## src/rtl/ed25519_pkg.sv

```systemverilog
// Shared constants and types for the ed25519 frame loader: field modulus limbs,
// frame layout and the loader state encoding.
package ed25519_pkg;

  localparam int WORD_W          = 64;
  localparam int WORDS_PER_FIELD = 4;
  localparam int FIELDS          = 3;
  localparam int FRAME_WORDS     = WORDS_PER_FIELD * FIELDS;

  localparam int M_BASE  = 0;
  localparam int XP_BASE = 4;
  localparam int YP_BASE = 8;

  typedef logic [WORD_W-1:0] word_t;

  // Q = 2^255 - 19, least-significant limb first.
  localparam word_t Q_LIMB [0:3] = '{
    64'hFFFF_FFFF_FFFF_FFED,
    64'hFFFF_FFFF_FFFF_FFFF,
    64'hFFFF_FFFF_FFFF_FFFF,
    64'h7FFF_FFFF_FFFF_FFFF
  };

  typedef enum logic [1:0] {
    FILL   = 2'd0,
    REDUCE = 2'd1,
    DRAIN  = 2'd2
  } state_e;

endpackage

```

## src/rtl/ed25519_limb_sub.sv

```systemverilog
// One 64-bit limb of a multi-precision subtract: diff = a - b - bin, with borrow out.
module ed25519_limb_sub
  import ed25519_pkg::*;
(
  input  word_t i_a,
  input  word_t i_b,
  input  logic  i_bin,
  output word_t o_diff,
  output logic  o_bout
);

  logic [WORD_W:0] full;

  // The extra top bit becomes 1 exactly when a < b + bin.
  assign full   = {1'b0, i_a} - {1'b0, i_b} - {{WORD_W{1'b0}}, i_bin};
  assign o_diff = full[WORD_W-1:0];
  assign o_bout = full[WORD_W];

endmodule

```

## src/rtl/ed25519_frame_loader.sv

```systemverilog
// Buffers one 12-word job frame, canonicalises xp/yp mod 2^255-19 with a single
// limb-serial conditional subtract, then replays the frame to the scalar-mult core.
module ed25519_frame_loader
  import ed25519_pkg::*;
(
  input  logic        i_clk,
  input  logic        i_rst,
  input  logic        i_in_valid,
  output logic        o_in_ready,
  input  logic [63:0] i_in_data,
  output logic        o_out_valid,
  input  logic        i_out_ready,
  output logic [63:0] o_out_data,
  output logic [1:0]  o_reduced,
  output logic        o_busy
);

  state_e      state_q, state_d;
  logic [3:0]  idx_q, idx_d;
  logic [2:0]  r_q, r_d;
  logic        borrow_q, borrow_d;
  logic [1:0]  reduced_q, reduced_d;
  logic        out_valid_q, out_valid_d;
  logic        busy_q, busy_d;
  word_t       temp_q [0:2];
  word_t       temp_d [0:2];
  word_t       buf_q  [0:FRAME_WORDS-1];
  word_t       buf_d  [0:FRAME_WORDS-1];

  logic        in_hs, out_hs;
  logic [3:0]  limb_base, limb_idx;
  word_t       sub_diff;
  logic        sub_bin, sub_bout;

  assign o_in_ready  = (state_q == FILL);
  assign o_out_valid = out_valid_q;
  assign o_out_data  = buf_q[idx_q];
  assign o_reduced   = reduced_q;
  assign o_busy      = busy_q;

  assign in_hs  = i_in_valid && o_in_ready;
  assign out_hs = out_valid_q && i_out_ready;

  // r[2] picks the field (xp then yp), r[1:0] walks its limbs LSB first.
  assign limb_base = r_q[2] ? 4'(YP_BASE) : 4'(XP_BASE);
  assign limb_idx  = limb_base + 4'd3 - {2'b00, r_q[1:0]};
  assign sub_bin   = (r_q[1:0] == 2'd0) ? 1'b0 : borrow_q;

  ed25519_limb_sub u_limb_sub (
    .i_a    (buf_q[limb_idx]),
    .i_b    (Q_LIMB[r_q[1:0]]),
    .i_bin  (sub_bin),
    .o_diff (sub_diff),
    .o_bout (sub_bout)
  );

  always_comb begin
    // NOTE: every variable gets a default first so no path leaves it unassigned (no latches).
    state_d   = state_q;
    idx_d     = idx_q;
    r_d       = r_q;
    borrow_d  = borrow_q;
    reduced_d = reduced_q;
    temp_d    = temp_q;
    buf_d     = buf_q;

    unique case (state_q)
      FILL: begin
        if (in_hs) begin
          // Word 0 of every field is its MSB word; bit 255 is not part of the value.
          buf_d[idx_q] = (idx_q[1:0] == 2'd0) ? {1'b0, i_in_data[62:0]} : i_in_data;
          if (idx_q == 4'd0) reduced_d = 2'b00;
          if (idx_q == 4'(FRAME_WORDS - 1)) begin
            idx_d   = 4'd0;
            r_d     = 3'd0;
            state_d = REDUCE;
          end else begin
            idx_d = idx_q + 4'd1;
          end
        end
      end

      REDUCE: begin
        borrow_d = sub_bout;
        unique case (r_q[1:0])
          2'd0: temp_d[0] = sub_diff;
          2'd1: temp_d[1] = sub_diff;
          2'd2: temp_d[2] = sub_diff;
          2'd3: begin
            // No final borrow means value >= Q: commit value - Q. Since value < 2Q, once is enough.
            if (!sub_bout) begin
              buf_d[limb_base]        = sub_diff;
              buf_d[limb_base + 4'd1] = temp_q[2];
              buf_d[limb_base + 4'd2] = temp_q[1];
              buf_d[limb_base + 4'd3] = temp_q[0];
              reduced_d[r_q[2]]       = 1'b1;
            end
          end
          default: ;
        endcase
        r_d = r_q + 3'd1;
        if (r_q == 3'd7) state_d = DRAIN;
      end

      DRAIN: begin
        if (out_hs) begin
          if (idx_q == 4'(FRAME_WORDS - 1)) begin
            idx_d   = 4'd0;
            state_d = FILL;
          end else begin
            idx_d = idx_q + 4'd1;
          end
        end
      end

      default: state_d = FILL;
    endcase
  end

  assign out_valid_d = (state_d == DRAIN);
  assign busy_d      = (state_d != FILL);

  // NOTE: sequential state uses non-blocking assignments so all flops update together at the edge.
  always_ff @(posedge i_clk) begin
    if (i_rst) begin
      state_q     <= FILL;
      idx_q       <= 4'd0;
      r_q         <= 3'd0;
      borrow_q    <= 1'b0;
      reduced_q   <= 2'b00;
      out_valid_q <= 1'b0;
      busy_q      <= 1'b0;
    end else begin
      state_q     <= state_d;
      idx_q       <= idx_d;
      r_q         <= r_d;
      borrow_q    <= borrow_d;
      reduced_q   <= reduced_d;
      out_valid_q <= out_valid_d;
      busy_q      <= busy_d;
    end
  end

  // NOTE: frame storage has no reset; every word is written in FILL before it can be read.
  always_ff @(posedge i_clk) begin
    temp_q <= temp_d;
    buf_q  <= buf_d;
  end

endmodule
```

## config.mk

```make
export PLATFORM = asap7
export DESIGN_NAME = ed25519_frame_loader
export DESIGN_NICKNAME = d
export VERILOG_FILES = /design/src/rtl/ed25519_pkg.sv /design/src/rtl/ed25519_limb_sub.sv /design/src/rtl/ed25519_frame_loader.sv
export SDC_FILE = /design/constraint.sdc
export NUM_CORES = 2
export LEC_CHECK = 0
export ABC_AREA = 1
export BUFFER_PORTS_ARGS = -buffer_cell BUFx4_ASAP7_75t_R
export CORE_AREA = 2 2 41.5 41.7
export CORNER = BC
export DETAILED_ROUTE_END_ITERATION = 6
export DIE_AREA = 0 0 43.5 43.7
export PLACE_DENSITY = 0.88
export SYNTH_ARGS = -nofsm -noshare
export SYNTH_HDL_FRONTEND = slang
export SYNTH_HIERARCHICAL = 1
export SYNTH_MINIMUM_KEEP_SIZE = 0
export SYNTH_SLANG_ARGS = --single-unit
```

## constraint.sdc

```tcl
# times in ps, capacitances in fF
create_clock -name i_clk -period 610 [get_ports i_clk]
set_input_delay 30.5 -clock i_clk [delete_from_list [all_inputs] [get_ports i_clk]]
set_output_delay 30.5 -clock i_clk [all_outputs]
set_load 1 [all_outputs]
```

# --- Yosys cells after proc, flatten, opt, wreduce, memory -nomap -nowiden ---
# Cells that the tools add are included.
word_totals:
  input_bits: 68
  register_bits: 974
classes:
  bitwise_logic: 8
  reduce_logical: 22
  n_mux: 51
  n_lt_le_gt_ge: 14
  add_sub_neg: 8
  n_eq_ne: 14
ops:
  columns: ["op", "count"]
  rows:
  - ["bitwise mux 768 bit", 5]
  - ["2-to-1 mux 768 bit", 3]
  - ["case mux 768 bit (2 select lines)", 1]
  - ["demux 64 bit (select 4 bit)", 5]
  - ["2-to-1 mux 64 bit", 12]
  - ["binary-select mux 64 bit (select 4 bit)", 2]
  - ["binary-select mux 64 bit (select 2 bit)", 1]
  - ["subtractor 64 x 64 -> 65 bit", 1]
  - ["subtractor 65 x 1 -> 65 bit", 1]
  - [">= comparator 5 bit (second input constant)", 6]
  - ["NOT 4 -> 5 bit", 6]
  - ["< comparator 5 x 1 -> 1 bit (second input constant)", 5]
  - ["2-to-1 mux 2 bit", 9]
  - ["2-to-1 mux 4 bit", 4]
  - ["adder 4 x 1 -> 4 bit (second input constant)", 2]
  - ["adder 4 x 2 -> 4 bit (second input constant)", 2]
  - ["== test 2 bit (second input constant)", 4]
  - ["logical AND 1 bit", 8]
  - ["!= test 2 x 1 -> 1 bit (second input constant)", 4]
  - ["case mux 4 bit (2 select lines)", 1]
  - ["logical NOT 2 bit", 3]
  - ["2-to-1 mux 3 bit", 2]
  - ["case mux 2 bit (3 select lines)", 1]
  - ["case mux 3 bit (2 select lines)", 1]
  - ["20 further kinds", 28]

# --- Longest topological paths before layout ---
depth:
  depth_word: 16
  depth_mapped: 30
  mapped_depth_nobuf: 26

# --- By module ---
# The synthesis kept the hierarchy.
modules_own_cells:
  columns: ["mod", "n_inst", "seq_area_each_um2", "cells_each", "area_each_um2"]
  rows:
  - ["ed25519_frame_loader", 1, 283.435, 7029, 875.806]
  - ["ed25519_limb_sub", 1, 0.000, 1123, 114.088]

# --- Least setup slack after synthesis ---
# No wires, ideal clock.
synth_timing:
  path_kind: "reg2reg"
  start: "register r_q[1]"
  end: "register buf_q[448] (netlist name)"
  stages_incl_launch_ff: 31
  synth_period_minus_slack_ps: 551.9
  slack_ps: 58.1
  arrival_ps: 536.7
  t_required_ps: 594.8
  setup_ps: 15.2
  cell_sequence: "DFFHQNx1 INVx1 NOR2x1 BUFx2 BUFx2 AO22x1 OAI21x1 NAND2x1 INVx1 FAx1 FAx1 INVx1 OAI21x1 NAND3x1 NAND2x1 AOI21x1 INVx2 OAI21x1 AND2x4 OAI21x1 AOI211x1 OAI21x1 INVx1 NAND2x1 OAI21x1 BUFx3 NAND2x2 BUFx3 BUFx2 OAI21x1 NAND2x1"
synth_rtl:
  columns: ["element", "line", "source"]
  rows:
  - ["from (decl)", "ed25519_frame_loader.sv:20", "logic [2:0] r_q, r_d;"]
  - ["from (signal assigned)", "ed25519_frame_loader.sv:136", "r_q <= r_d;"]
  - ["subtractor 4 x 2 -> 4 bit", "ed25519_frame_loader.sv:46", "assign limb_idx = limb_base + 4'd3 - {2'b00, r_q[1:0]};"]
  - ["NOT 4 -> 5 bit (implied by the code)", "ed25519_frame_loader.sv:50", ".i_a (buf_q[limb_idx]),"]
  - ["binary-select mux 64 bit (select 4 bit)", "ed25519_frame_loader.sv:50", null]
  - ["2-to-1 mux 64 bit (implied by the code) (2 in series)", "ed25519_frame_loader.sv:50", null]
  - ["subtractor 64 x 64 -> 65 bit", "ed25519_limb_sub.sv:15", "assign full = {1'b0, i_a} - {1'b0, i_b} - {{WORD_W{1'b0}}, i_bin};"]
  - ["subtractor 65 x 1 -> 65 bit (*)", "ed25519_limb_sub.sv:15", null]
  - ["net sub_bout", "ed25519_frame_loader.sv:33", "logic sub_bin, sub_bout;"]
  - ["!= test 2 bit (no source line) (*)", null, null]
  - ["AND reduction 4 bit (no source line) (*)", null, null]
  - ["to (signal assigned)", "ed25519_frame_loader.sv:147", "buf_q <= buf_d;"]
  - ["to (decl)", "ed25519_frame_loader.sv:27", "word_t buf_q [0:FRAME_WORDS-1];"]
# The timed path passes the listed nets; every way through them passes the cells marked *. The select of a mux whose other input is x is not followed.
# A chain may end at the register's enable or synchronous reset.

# --- Worst setup path after layout ---
layout_timing:
  start: "register r_q[0]"
  end: "register buf_q[354] (netlist name)"
# Same word-level chain as after synthesis.

==> metrics.txt <==
critical path capture point type flip-flop; final std cells w/o fill between 8000 and 9000; Placed Cells ~8400; combinational power share 0.262; Seq/Total Area, Yosys 0.286; critical path class flip-flop to flip-flop; TritonCTS buffer count 50; area grow syn2layout 4.39%; initial DRC count ~1400; Worst-Skew Late Latency around 90 ps; Antenna Cells 0; routed vias 73500; Horiz. Die Dim ~44 um; share of the synthesized area in the top cell type 0.286; setup TNS 0 ps; Port Buffers approximately 140; final cycle utilization of the critical path 0.986; predominant post-synthesis flop cell DFFHQNx1; Nets approximately 8300; most frequent cells in the layout OAI21x1 (1395), INVx1 (1035), NAND2x1 (1015); Ys Warns 33; # rows approximately 150; P per Cell Area roughly 6700 nW/um2; Synth area leaders DFFHQNx1 (29%), OAI21x1 (16%), NAND2x1 (9.0%); Post-Syn Area roughly 990 um2; Final HPWL DP roughly 18 mm; largest net degree at the start of global routing 85; DR DRC count 0; clock power share 0.275; Worst Path Arrival 670 ps; htree depth 2; Final WS setup approximately 8.3 ps; Routed WL between 20 and 25 mm; CP Launch Point r_q[0]; Die Y around 44 um; Initial Util 0.637; RePlAce Congestion ~0.63; commonest non-fill, non-tap cell in the layout OAI21x1; fin. max-slew vios 0; Synth area leader DFFHQNx1; Max-Cap Viols 0; CTS tree built; share of cells above drive strength 1 0.140; Root Driver BUFx8; HP Start i_in_data[57]; Internal Pwr Total approximately 4800 uW; gr ovfl total 0; area of the die 1900 um2; pre-CTS setup slack about 38 ps; # IOs roughly 140; Syn Inst Count ~8200; CP Launch Type flip-flop; Synth Area per Inst between 0.1 and 0.15 um2; Max-slew headroom 0.105; synth unique cells 36; first-pass GRT wire length ~37 mm; final count of negative-setup-slack endpoints 0; vias per cell ~8.5; worst min path class input port to flip-flop; vias in the first global route between 60000 and 70000; worst vdd ir 3.29 mV; hold slack final between 8 and 9 ps; post-CTS sizing 0; Initial DRT Pass Iterations 5; Clock Path Buffers 3; min cycle time layout between 600 and 700 ps; Synth Register Bits 972; post-route antenna net violation count 0; worst slew pin tran approximately 290 ps; async set-or-reset flop fraction in the synthesized netlist 0; unrepaired setup endpoints after global routing false; switch share 0.315; skew final 13.6 ps; core area 1550 um2; FMAX 1.66 GHz; Clock Pin Slew Worst Setup and Hold Paths between 20 and 25 ps; CP max FO between 40 and 50; GR Util All Layers 0.151; Reg power frac 0.463; DR WL/cell about 2.9 um; clk sinks between 900 and 1000; total power slightly below 7000 uW; Pleak ~0.67 uW; final hold vios 0; Req. time, crit path about 680 ps; reg2reg start r_q[0]; switching power 2190 uW; status finished, final reports clean
## registers in the layout, summed over array words and instances, names as in the netlist
| name | cells |
|---|---|
| borrow_q | 1 |
| state_q | 2 |
| idx_q | 4 |
| buf_q | 767 |
| r_q | 3 |
| o_reduced | 2 |
| temp_q | 192 |
| o_busy | 1 |
## cell type report
cell class	instances	area [um2]
clock inverter	11	0.860
sequential	972	283
multi-input combinational	5484	614
timing repair buffer	491	48.8
tap	366	10.7
tie	129	5.64
clock buffer	79	21.7
fill	7297	521
inverter	1073	47.7
## through the flow
step | utilization | area [um2]
after detailed placement | 0.646 | 1000
final | 0.665 | 1030
after CTS | 0.664 | 1030
after floorplan | - | 995
after global placement | 0.646 | 1000
after global routing | 0.665 | 1030
## synthesized netlist by cell type (2+ instances only)
master and instances:
INVx1 1044, OR2x2 3, AND2x4 5, DFFHQNx1 972, AOI22x1 254, BUFx3 31
XOR2x2 121, OR4x1 4, OAI21x1 1395, NOR2x2 20, XOR2x1 29, AOI21x1 124
OA21x2 21, NAND2x2 19, BUFx4 2, AND3x1 11, XNOR2x2 39, OA211x2 128
INVx2 28, AOI211x1 2, BUFx2 587, NOR2x1 784, NAND3x1 331, FAx1 2
NAND2x1 1024, OAI22x1 383, XNOR2x1 8, AO21x1 493, AO22x1 128, AND2x2 154
## path summary, 6_finish.rpt
path	end	slack, ps	cells after the start
worst min register to register	o_reduced[1]	37	1
worst max register to register	buf_q[354]	8	23
worst min-delay path	buf_q[441]	8	6
worst max-delay path	buf_q[354]	8	23
## logic make-up after synthesis
kind of cell    share of synthesized area
other cells                     0.0000442
buf+inv                            0.0943
xor+xnor                           0.0325
simple gates                        0.236
compound gates                      0.351
flops                               0.286
fa+ha+maj                        0.000412
## power groups by stage
| stage | logic, uW | registers, uW | clock network, uW |
|---|---|---|---|
| 2_1_floorplan | 1530 | 3270 | 0 |
| 3_3_place_gp | 1770 | 3290 | 0 |
| 3_5_place_dp | 1790 | 3300 | 0 |
| 4_1_cts | 1810 | 3220 | 1890 |
| 5_1_grt | 1890 | 3230 | 1960 |
| 6_report | 1820 | 3210 | 1910 |
## critical path, stage by stage, from the launching register on
cell	delay [ps]
DFFHQNx3	59
BUFx6f	20
AND2x2	23
BUFx6f	18
AO22x1	39
OAI21x1	16
NAND2x1	15
XOR2x2	28
XOR2x2	25
AND2x2	21
NAND2x1	18
NOR2x1	21
AND2x2	21
INVx1	10
AOI211x1	11
OAI21x1	17
INVx1	14
NAND2x1	13
OAI21x1	20
NAND2x2	25
BUFx6f	20
BUFx6f	27
OAI21x1	13
NAND2x1	15
## per-layer routing
metal	global-route usage	up-vias	wire length, um
M4	0.0359	476	3950
M1	-	26900	-
M7	0	-	1
M5	0.0194	20	494
M6	0	4	14
M2	0.356	39900	7990
M3	0.319	6213	12300
## repair_timing
action	4_1_cts	5_1_grt
hold buffers	84	0
setup endpoints to repair	0	121
setup buffers	0	9
endpoints found under the hold margin	259	0
Power figures use the tool's default switching activity.
